**src/rtl/instr_fetch_ctrl_if.sv**
```systemverilog
// Fetch-side bus bundle: instruction-memory request/response
// and the fetched-instruction handoff towards decode.
interface instr_fetch_ctrl_if;
  logic        imem_req_valid;
  logic [31:0] imem_req_addr;
  logic        imem_req_ready;
  logic        imem_resp_valid;
  logic [31:0] imem_resp_data;
  logic        if_valid;
  logic [31:0] if_pc;
  logic [31:0] if_instr;
  logic        if_ready;

  modport master (
    output imem_req_valid,
    output imem_req_addr,
    input  imem_req_ready,
    input  imem_resp_valid,
    input  imem_resp_data,
    output if_valid,
    output if_pc,
    output if_instr,
    input  if_ready
  );

  modport slave (
    input  imem_req_valid,
    input  imem_req_addr,
    output imem_req_ready,
    output imem_resp_valid,
    output imem_resp_data,
    input  if_valid,
    input  if_pc,
    input  if_instr,
    output if_ready
  );
endinterface

```
**src/rtl/instr_fetch_ctrl.sv**
```systemverilog
// Sequential fetch front-end: owns the PC, keeps one imem read
// in flight and hands each word to decode over valid/ready.
module instr_fetch_ctrl #(
  parameter logic [31:0] RESET_PC = 32'h0000_0000,
  parameter logic [31:0] PC_STEP  = 32'd4
) (
  input  logic                      clk,
  input  logic                      rst,
  input  logic                      stall_i,
  input  logic                      redirect_valid,
  input  logic [31:0]               redirect_pc,
  instr_fetch_ctrl_if.master        bus
);

  localparam logic [31:0] NOP = 32'h0000_0013;

  typedef enum logic [1:0] {
    REQ,
    WAIT,
    HOLD
  } state_t;

  state_t      state_q, state_d;
  logic [31:0] pc_q, pc_d;
  logic [31:0] req_pc_q, req_pc_d;
  logic [31:0] if_pc_q, if_pc_d;
  logic [31:0] if_instr_q, if_instr_d;
  logic        if_valid_q, if_valid_d;
  logic        drop_q, drop_d;
  logic        req_fire;
  logic        unused_pc_lsb;

  assign unused_pc_lsb = ^redirect_pc[1:0];

  assign bus.imem_req_valid = (state_q == REQ) && !stall_i
                            && !redirect_valid && !rst;
  assign bus.imem_req_addr  = pc_q;
  assign bus.if_valid       = if_valid_q;
  assign bus.if_pc          = if_pc_q;
  assign bus.if_instr       = if_instr_q;

  assign req_fire = bus.imem_req_valid && bus.imem_req_ready;

  always_ff @(posedge clk or posedge rst) begin
    if (rst) begin
      state_q    <= REQ;
      pc_q       <= RESET_PC;
      req_pc_q   <= RESET_PC;
      if_pc_q    <= '0;
      if_instr_q <= NOP;
      if_valid_q <= 1'b0;
      drop_q     <= 1'b0;
    end else begin
      state_q    <= state_d;
      pc_q       <= pc_d;
      req_pc_q   <= req_pc_d;
      if_pc_q    <= if_pc_d;
      if_instr_q <= if_instr_d;
      if_valid_q <= if_valid_d;
      drop_q     <= drop_d;
    end
  end

  always_comb begin
    state_d    = state_q;
    pc_d       = pc_q;
    req_pc_d   = req_pc_q;
    if_pc_d    = if_pc_q;
    if_instr_d = if_instr_q;
    if_valid_d = if_valid_q;
    drop_d     = drop_q;

    if (redirect_valid) begin
      pc_d       = {redirect_pc[31:2], 2'b00};
      if_valid_d = 1'b0;
      // An outstanding read must still drain; a same-cycle
      // response is that read, so it is dropped right here.
      if ((state_q == WAIT) && !bus.imem_resp_valid) begin
        drop_d  = 1'b1;
        state_d = WAIT;
      end else begin
        drop_d  = 1'b0;
        state_d = REQ;
      end
    end else begin
      unique case (state_q)
        REQ: begin
          if (req_fire) begin
            req_pc_d = pc_q;
            pc_d     = pc_q + PC_STEP;
            state_d  = WAIT;
          end
        end
        WAIT: begin
          if (bus.imem_resp_valid) begin
            if (drop_q) begin
              drop_d  = 1'b0;
              state_d = REQ;
            end else begin
              if_instr_d = bus.imem_resp_data;
              if_pc_d    = req_pc_q;
              if_valid_d = 1'b1;
              state_d    = HOLD;
            end
          end
        end
        HOLD: begin
          if (bus.if_ready && !stall_i) begin
            if_valid_d = 1'b0;
            state_d    = REQ;
          end
        end
        default: begin
          state_d = REQ;
        end
      endcase
    end
  end

endmodule

```
**src/flat_wrapper.sv**
```systemverilog
// flat-port wrapper written by rule: the top's interface ports become plain ports
module instr_fetch_ctrl_flat 
#(
  parameter logic [31:0] RESET_PC = 32'h0000_0000,
  parameter logic [31:0] PC_STEP  = 32'd4
)
  (clk, rst, stall_i, redirect_valid, redirect_pc, bus_imem_req_valid, bus_imem_req_addr, bus_imem_req_ready, bus_imem_resp_valid, bus_imem_resp_data, bus_if_valid, bus_if_pc, bus_if_instr, bus_if_ready);
  instr_fetch_ctrl_if bus_i ();
  input  logic clk;
  input  logic rst;
  input  logic stall_i;
  input  logic redirect_valid;
  input  logic [31:0] redirect_pc;
  output wire logic [$bits(bus_i.imem_req_valid)-1:0] bus_imem_req_valid;
  output wire logic [$bits(bus_i.imem_req_addr)-1:0] bus_imem_req_addr;
  input wire logic [$bits(bus_i.imem_req_ready)-1:0] bus_imem_req_ready;
  input wire logic [$bits(bus_i.imem_resp_valid)-1:0] bus_imem_resp_valid;
  input wire logic [$bits(bus_i.imem_resp_data)-1:0] bus_imem_resp_data;
  output wire logic [$bits(bus_i.if_valid)-1:0] bus_if_valid;
  output wire logic [$bits(bus_i.if_pc)-1:0] bus_if_pc;
  output wire logic [$bits(bus_i.if_instr)-1:0] bus_if_instr;
  input wire logic [$bits(bus_i.if_ready)-1:0] bus_if_ready;
  assign bus_imem_req_valid = bus_i.imem_req_valid;
  assign bus_imem_req_addr = bus_i.imem_req_addr;
  assign bus_i.imem_req_ready = bus_imem_req_ready;
  assign bus_i.imem_resp_valid = bus_imem_resp_valid;
  assign bus_i.imem_resp_data = bus_imem_resp_data;
  assign bus_if_valid = bus_i.if_valid;
  assign bus_if_pc = bus_i.if_pc;
  assign bus_if_instr = bus_i.if_instr;
  assign bus_i.if_ready = bus_if_ready;
  instr_fetch_ctrl #(.RESET_PC(RESET_PC), .PC_STEP(PC_STEP)) u_core (.clk(clk), .rst(rst), .stall_i(stall_i), .redirect_valid(redirect_valid), .redirect_pc(redirect_pc), .bus(bus_i));
endmodule
```
**config.mk**
```make
export PLATFORM = asap7
export DESIGN_NAME = instr_fetch_ctrl_flat
export DESIGN_NICKNAME = d
export VERILOG_FILES = /design/src/rtl/instr_fetch_ctrl_if.sv /design/src/rtl/instr_fetch_ctrl.sv /design/src/flat_wrapper.sv
export SDC_FILE = /design/constraint.sdc
export NUM_CORES = 1
export LEC_CHECK = 0
export ABC_AREA = 1
export ABC_CLOCK_PERIOD_IN_PS = 1480
export BUFFER_PORTS_ARGS = -buffer_cell BUFx2_ASAP7_75t_R
export CORE_ASPECT_RATIO = 1.4
export CORE_UTILIZATION = 45
export CORNER = WC
export DETAILED_ROUTE_END_ITERATION = 12
export GPL_TIMING_DRIVEN = 0
export PLACE_DENSITY_LB_ADDON = 0.1
export SYNTH_ARGS = -nofsm -noshare
export SYNTH_HDL_FRONTEND = slang
export SYNTH_SLANG_ARGS = --single-unit
```
**constraint.sdc**
```tcl
# times in ps, capacitances in fF
create_clock -name clk -period 1480 [get_ports clk]
set_clock_uncertainty 5 [all_clocks]
set_input_delay 444 -clock clk [delete_from_list [all_inputs] [get_ports clk]]
set_output_delay 444 -clock clk [all_outputs]
set_load 3 [all_outputs]
```
# [After elaboration in Yosys (flattened, before gate mapping)]
# Index checks and enable logic that the tools add are counted.
[totals] regBits=132 latchBits=0 mem_bits_rw=0 mem_bits_ro=0 inputBits=71 out_inout_bits=98 elab_cells=57 memories=0
[classes] addsub=1 mul=0 div=0 n_lt_le_gt_ge=0 eq_ne=6 shifts=0 muxes=19 bitwise=2 reduce_logical=22
[ops] op="32-bit two-way mux" n=3
[ops] op="32-bit by 3-bit adder with 32-bit output, second input constant" n=1
[ops] op="2-bit two-way mux" n=5
[ops] op="1-bit two-way mux" n=9
[ops] op="4-bit AND reduction" n=2
[ops] op="2-bit nonzero test" n=4
[ops] op="1-bit logical AND" n=6
[ops] op="3-bit by 2-bit inequality test with 1-bit output, second input constant" n=2
[ops] op="3-bit inequality test, second input constant" n=2
[ops] op="2-bit one-hot mux with 3 select lines" n=1
[ops] op="3-bit AND reduction" n=2
[ops] op="1-bit logical NOT" n=4
[ops] op="2-bit AND reduction" n=2
[ops] op="3-bit nonzero test" n=1
[ops] op="2-bit by 1-bit equality test with 1-bit output, second input constant" n=1
[ops] op="2-bit equality test, second input constant" n=1
[ops] op="2-bit logical NOT" n=1
[ops] op="1-bit NOT" n=2
[ops] op="1-bit one-hot mux with 2 select lines" n=1

# [Longest topological paths before layout]
# Gate-level depths: netlist (run 1).
[depth] ltp_word=8 mapped_depth=9 ltp_nobuf=8

# [Least setup slack after synthesis (run 1)]
# Ideal clock, no wire load.
[synth_path] path_type="input port to output port" startpoint="in redirect_valid" endpoint="out bus_imem_req_valid" t_arrival_ps=557.3 t_required_ps=1031.0 slack_ps=473.7 path_stages=4 cell_sequence="BUFx6f INVx3 AND3x1 BUFx6f"
[synth_between] elab_chain_cells=3
[synth_rtl] element="from (decl)" line="flat_wrapper.sv:12" rtl="input logic redirect_valid;"
[synth_rtl] element="1-bit logical NOT" line="instr_fetch_ctrl.sv:36" rtl="&& !redirect_valid && !rst;"
[synth_rtl] element="1-bit logical AND (2 in series)" line="instr_fetch_ctrl.sv:36"
[synth_rtl] element="to (decl)" line="flat_wrapper.sv:14" rtl="output wire logic [$bits(bus_i.imem_req_valid)-1:0] bus_imem_req_valid;"
# No other way between the ends.

# [Worst setup path in the final report (run 1)]
[layout_path] startpoint="in rst" endpoint="out bus_imem_req_valid"
[layout_between] elab_chain_cells=2
[layout_rtl] element="from (decl)" line="flat_wrapper.sv:10" rtl="input logic rst;"
[layout_rtl] element="1-bit logical NOT" line="instr_fetch_ctrl.sv:36"
[layout_rtl] element="1-bit logical AND" line="instr_fetch_ctrl.sv:36"
# No other way between the ends.

==> results of run 1 <==
-- cells in the final DEF (no fill, tap or decap), types with 9 or more instances in the layout --
master	n
TIEHIx1	126
NOR2x1	143
BUFx2	175
XOR2x2	9
AO21x1	100
OAI21x1	40
INVx1	141
NAND2x1	61
BUFx10	21
DFFASRHQNx1	126
BUFx3	16
AOI22x1	29
-- critical path: stages --
cell	delay (ps)
BUFx2	32
NOR2x1	29
AND3x1	45
BUFx6f	28
BUFx2	33
-- worst min path at each step --
stage	startpoint	endpoint
global placement	u_core.req_pc_q[6]	u_core.req_pc_q[6]
detailed placement	u_core.req_pc_q[25]	u_core.req_pc_q[25]
floorplan	u_core.bus.if_valid	u_core.bus.if_valid
CTS	u_core.req_pc_q[3]	u_core.bus.if_pc[3]
global route	u_core.req_pc_q[3]	u_core.bus.if_pc[3]
finish	u_core.req_pc_q[3]	u_core.bus.if_pc[3]
-- cell families after synthesis --
| logic type | Yosys count |
|---|---|
| simple gates | 233 |
| xor+xnor | 9 |
| flops | 126 |
| buf+inv | 190 |
| compound gates | 173 |
| other cells | 2 |
-- per-layer routing --
layer,vias to the layer above,track usage,wire [um]
M6,0,0,0
M7,-,0,0
M4,89,0.03147,160
M3,309,0.1895,1046
M2,3656,0.1950,765
M5,0,0.02724,78
M1,2728,-,-
-- area by class of cell --
cell class | instances | area [sq um]
Buffer | 41 | 4.359
Clock buffer | 27 | 4.957
Clock inverter | 3 | 0.2187
Fill cell | 1342 | 92.63
Inverter | 149 | 6.692
Multi-Input combinational cell | 415 | 41.07
Sequential cell | 126 | 47.76
Tap cell | 130 | 3.791
Tie cell | 130 | 5.686
Timing Repair Buffer | 164 | 12.70
-- power by group through the flow --
stage / sequential [uW] / combinational [uW] / clock (uW)
after floorplan: 137 / 103 / 0
after global placement: 139 / 137 / 0
after detailed placement: 139 / 139 / 0
after CTS: 138 / 139 / 85.0
after global routing: 139 / 146 / 87.8
final: 137 / 138 / 83.9
-- flip-flops by register name (all words and copies together), names as in the netlist --
register                  flops
u_core.req_pc_q              30
u_core.bus.if_instr          32
u_core.state_q                2
u_core.bus.if_pc             30
u_core.bus.if_valid           1
u_core.bus.imem_req_addr     30
u_core.drop_q                 1
-- per-stage QoR --
stage | power, uW | instances | hold WS [ps] | cell area, sq um | util
3_3_place_gp | 276.4 | 1152 | 96.69 | 121.1 | 0.5506
2_1_floorplan | 239.4 | 861 | 89.73 | 105.5 | -
4_1_cts | 361.9 | 1185 | 91.05 | 127.2 | 0.5787
3_5_place_dp | 277.8 | 1155 | 96.93 | 122.1 | 0.5552
6_report | 359.1 | 1185 | 90.74 | 127.2 | 0.5787
5_1_grt | 373.1 | 1185 | 93.83 | 127.2 | 0.5787
==> reports/metrics.csv, run 1 <==
stage;metric;value;unit
setup_path;CP Launch Point;rst;
die;row cnt;65;
timing;final setup vio count;0;
setup_path;CP Launch Type;input pin;
placement;number of buffers added on ports;161;
status;run status;complete, no violations;
worst_hold_path;Hold Crit Depth;2;
setup_path;crit path to;bus_imem_req_valid;
global_route;Overflow after GRT;0;
clock_network;CTS root buffer;BUFx4;
clock_network;Clock transition at path regs;22;ps
timing;RSZ-0062 raised after global routing;no;
final_layout;number of diodes;0;
logic_synthesis;Mapped Cells;733;
logic_synthesis;Synth async-reset ratio;1.000;
placement;pre-CTS setup slack;419.1;ps
power;VDD IR max;0.8384;mV
setup_path;Worst Path Arrival;612;ps
power;Psw;123.7;uW
die;full die area;286.5;sq um
die;Initial Util;0.4545;
die;I/O pin total;169;
final_layout;nets;1115;
logic_synthesis;leading area contributor after synthesis;DFFASRHQNx1;
logic_synthesis;Unique masters post-synth;30;
logic_synthesis;Mapped Area;99.93;sq um
timing;fin. max-slew vios;0;
route;Via density;5.723;
setup_path;Worst Path Max Fanout;3;
route;drt total wl;2050;um
clock_network;H-tree depth;4;
timing;Final Worst Setup Slack;419.4;ps
logic_synthesis;most frequent cells after synthesis;143 x NOR2x1, 142 x INVx1, 126 x DFFASRHQNx1;
setup_path;Setup crit end kind;output port;
clock_network;Clock Sinks;126;
logic_synthesis;Compound-Gate Fraction of Synth Area;0.1835;
setup_path;R2R cell count;8;
logic_synthesis;simple-gate share of the synthesized area;0.2130;
flow_run;Max Cap Viol;0;
route;DRT antenna net count;0;
logic_synthesis;area share of the largest cell type after synthesis;0.4780;
power;Leakage Power;1.207;uW
setup_path;reg2reg end;u_core.bus.imem_req_addr[26];
timing;final hold vios;0;
logic_synthesis;top_reg_cell synth;DFFASRHQNx1;
clock_network;CTS tree;built;
route;DRC Markers;0;
power;clock power share;0.234;
global_route;vias in the first global route;6622;
route;via count;6782;
logic_synthesis;adder-cell area share of the yosys netlist;0;
die;core area;219.9;sq um
route;First-pass DRT Iterations;4;
logic_synthesis;largest family of logic cells by synthesized area;simple AND/OR/NAND/NOR gates;
logic_synthesis;Mapped Avg Cell Area;0.1363;sq um
clock_network;clock tree buffer depth;2;
final_layout;Area Overhead vs Synth;27.33;%
timing;period utilization;0.7166;
power;Logic pwr share;0.384;
placement;post-DP HPWL;1664;um
clock_network;# resized after CTS;0;
global_route;Total GRT Usage;0.09070;
logic_synthesis;post-synthesis sequential area ratio;0.4780;
clock_network;worst skew pair latency;124;ps
setup_path;FF-to-FF setup slack;1038;ps
clock_network;CTS Hold Bufs;0;
timing;post-route minimum period;1061;ps
global_route;largest net degree at the start of global routing;40;
logic_synthesis;Yosys warnings;1;
die;Die W;14.59;um
die;die height;19.63;um
setup_path;RR Startpoint;u_core.bus.imem_req_addr[3];
final_layout;fraction of layout instances using a drive strength above 1;0.2569;
clock_network;total CTS buffers;17;
power;P_int;234.2;uW
logic_synthesis;largest cells by area after synthesis;DFFASRHQNx1 48%, NOR2x1 13%, AO21x1 8.8%, INVx1 6.2%, NAND2x1 5.3%;
timing;setup TNS;0;ps
timing;Slew Limit Headroom;0.6634;
placement;GPL Wtd Cong;0.5623;
setup_path;Critical Path RT;1031;ps
timing;Slew @ Worst Pin;107.7;ps
power;PwrDens;2822;nW/um^2
power;sw frac;0.3444;
global_route;first-pass GRT wire length;3293;um
timing;fmax;0.9429;GHz
logic_synthesis;most instantiated library cell after synthesis;NOR2x1;
logic_synthesis;XOR/XNOR Fraction of Synth Area;0.01444;
clock_network;Post-CTS Repair Setup Buffers;0;
route;WL/cell;1.730;um
worst_hold_path;Min-Delay Path Class;register to register;
power;Flop pwr share;0.382;
setup_path;Setup CP Type;input pin to output port;
logic_synthesis;post-synthesis register bit count;126;
route;Starting DRT DRC Count;81;
Power figures use the tool's default switching activity.
==> run 2: changes to the inputs <==
--- a/config.mk
+++ b/config.mk
@@ -6,7 +6,7 @@
 export NUM_CORES = 1
 export LEC_CHECK = 0
 export ABC_AREA = 1
-export ABC_CLOCK_PERIOD_IN_PS = 1480
+export ABC_CLOCK_PERIOD_IN_PS = 940
 export BUFFER_PORTS_ARGS = -buffer_cell BUFx2_ASAP7_75t_R
 export CORE_ASPECT_RATIO = 1.4
 export CORE_UTILIZATION = 45
==> constraint.sdc (replaced) <==
# times in ps, capacitances in fF
create_clock -name clk -period 940 [get_ports clk]
set_clock_uncertainty 5 [all_clocks]
set_input_delay 282 -clock clk [delete_from_list [all_inputs] [get_ports clk]]
set_output_delay 282 -clock clk [all_outputs]
set_load 3 [all_outputs]
==> run 2 against run 1 <==
Effect of this change:
- combinational power increased by 57%
- wire length shrank 0.44%
- worst hold slack got worse by 0.41 ps
- global-route usage fell by 0.066 points
- cell count is 0.17% lower
- sequential share of layout area is 0.17 points higher
- critical path depth unchanged
- via count down 0.68%
- sequential power is 58% higher
- power grew 55%
- flip-flop and latch count did not move
- design area shrank 0.45%
- largest power group is now registers
==> reports/metrics.csv, run 2 (synthesized netlist as in run 1, its figures left out) <==
stage;metric;value;unit;change
status;run status;complete, no violations;;
die;Die W;14.59;um;unchanged
timing;minimum hold slack;90.33;ps;-0.4054 ps
clock_network;Clock Sinks;126;;unchanged
timing;Final Worst Setup Slack;195.1;ps;-224.3 ps
clock_network;CTS tree;built;;
setup_path;Setup CP Type;input pin to output port;;
final_layout;Area Overhead vs Synth;26.76;%;
power;clock power share;0.222;;-0.012
timing;fin. max-slew vios;0;;unchanged
setup_path;R2R cell count;8;;unchanged
power;P_int;362.6;uW;+55%
global_route;M3 usage;0.1884;;-0.001155
power;VDD IR max;1.321;mV;+58%
timing;setup TNS;0;ps;unchanged
global_route;first-pass GRT wire length;3256;um;-1.1%
die;core area;219.9;sq um;unchanged
route;DRC Markers;0;;unchanged
die;I/O pin total;169;;unchanged
timing;Slew Limit Headroom;0.5910;;-0.07247
setup_path;Critical Path RT;653;ps;-378 ps
clock_network;clock tree buffer depth;2;;unchanged
power;Logic pwr share;0.389;;+0.005
die;Initial Util;0.4545;;unchanged
final_layout;fraction of layout instances using a drive strength above 1;0.2555;;-0.001411
global_route;GR Layer Usage M2;0.1943;;-0.0006301
flow_run;Max Cap Viol;0;;unchanged
die;die height;19.63;um;unchanged
route;drt total wl;2041;um;-0.44%
final_layout;number of diodes;0;;unchanged
route;via count;6736;;-0.68%
route;DRT antenna net count;0;;unchanged
clock_network;H-tree depth;4;;unchanged
route;First-pass DRT Iterations;3;;-1
route;Via density;5.694;;-0.51%
timing;final hold vios;0;;unchanged
timing;fmax;1.343;GHz;
setup_path;Setup crit end kind;output port;;
die;full die area;286.5;sq um;unchanged
clock_network;CTS root buffer;BUFx4;;
placement;GPL Wtd Cong;0.5603;;-0.36%
global_route;GRT Max-Usage Layer;M2;;
clock_network;# resized after CTS;0;;unchanged
global_route;M4 Usage GRT;0.02966;;-0.001810
worst_hold_path;Hold Crit Depth;2;;unchanged
die;row cnt;65;;unchanged
power;Flop pwr share;0.388;;+0.006
timing;Slew @ Worst Pin;130.9;ps;+23.19 ps
setup_path;CP Launch Type;input pin;;
placement;number of buffers added on ports;161;;unchanged
worst_hold_path;Min-Delay Path Class;register to register;;
power;Psw;192.1;uW;+55%
power;sw frac;0.3456;;+0.001173
final_layout;max reg flops;32;;unchanged
timing;period utilization;0.7924;;
global_route;Overflow after GRT;0;;unchanged
final_layout;commonest non-fill, non-tap cell in the layout;BUFx2;;
placement;pre-CTS setup slack;195.3;ps;-223.8 ps
global_route;vias in the first global route;6478;;-2.2%
route;Starting DRT DRC Count;121;;+49%
clock_network;Post-CTS Repair Setup Buffers;0;;unchanged
timing;RSZ-0062 raised after global routing;no;;
final_layout;most frequent cells in the layout;179 x BUFx2, 143 x NOR2x1, 141 x INVx1;;
clock_network;Clock transition at path regs;21;ps;about the same
global_route;Total GRT Usage;0.09005;;-0.0006579
clock_network;CTS Hold Bufs;0;;unchanged
setup_path;Worst Path Arrival;458;ps;-154 ps
power;Leakage Power;1.194;uW;-1.1%
power;PwrDens;4388;nW/um^2;+55%
placement;post-DP HPWL;1632;um;-1.9%
route;WL/cell;1.725;um;-0.27%
final_layout;nets;1114;;-0.090%
global_route;largest net degree at the start of global routing;51;;+28%
timing;final setup vio count;0;;unchanged
timing;post-route minimum period;744.9;ps;
clock_network;worst skew pair latency;123;ps;about the same
clock_network;total CTS buffers;17;;unchanged
setup_path;Worst Path Max Fanout;3;;unchanged
[run 2: changes by cell type in the layout (fill, tap and decap cells not counted), sizes merged]
cell,change
INV,-3
BUF,+1
[run 2: per-layer routing]
metal,part of all wire,vias to the layer above,wire length (um)
M1,-,2725,-
M2,0.38,3616,767
M3,0.51,307,1039
M4,0.076,88,155
M5,0.038,0,78
M6,0,0,0
M7,0,-,0
[run 2: worst paths after layout]
kind,from,endpoint,slack [ps]
worst max register to register,u_core.bus.imem_req_addr[3],u_core.bus.imem_req_addr[26],494
worst min-delay path,u_core.req_pc_q[7],u_core.bus.if_pc[7],90
max in group asynchronous,rst,u_core.bus.if_instr[0],527
worst min register to register,u_core.req_pc_q[7],u_core.bus.if_pc[7],90
worst max-delay path,rst,bus_imem_req_valid,195
min in group asynchronous,rst,u_core.bus.imem_req_addr[4],188
[run 2: critical path, cell delays in order]
cell and delay [ps]:
BUFx2 35, NOR2x1 31, AND3x1 47, BUFx6f 29, BUFx2 34
[run 2: power groups by stage]
stage	combinational (uW)	clock [uW]	sequential (uW)
CTS	219	125	216
global route	229	130	219
floorplan	161	0	215
finish	216	124	216
global placement	216	0	218
detailed placement	218	0	218
[run 2: stage by stage]
stage | power [uW] | instance area (sq um) | instances | utilization
4_1_cts | 560.1 | 126.7 | 1183 | 0.5761
3_5_place_dp | 436.2 | 121.9 | 1154 | 0.5544
5_1_grt | 577.8 | 126.7 | 1183 | 0.5761
6_report | 555.9 | 126.7 | 1183 | 0.5761
2_1_floorplan | 376.0 | 105.5 | 861 | -
3_3_place_gp | 434.0 | 121.1 | 1152 | 0.5507
[run 2: cell type report]
class,count,area (sq um)
Clock buffer,29,4.782
Fill cell,1356,93.20
Timing Repair Buffer,163,12.50
Inverter,149,6.721
Sequential cell,126,47.76
Tap cell,130,3.791
Buffer,41,4.359
Multi-Input combinational cell,415,41.07
Tie cell,130,5.686
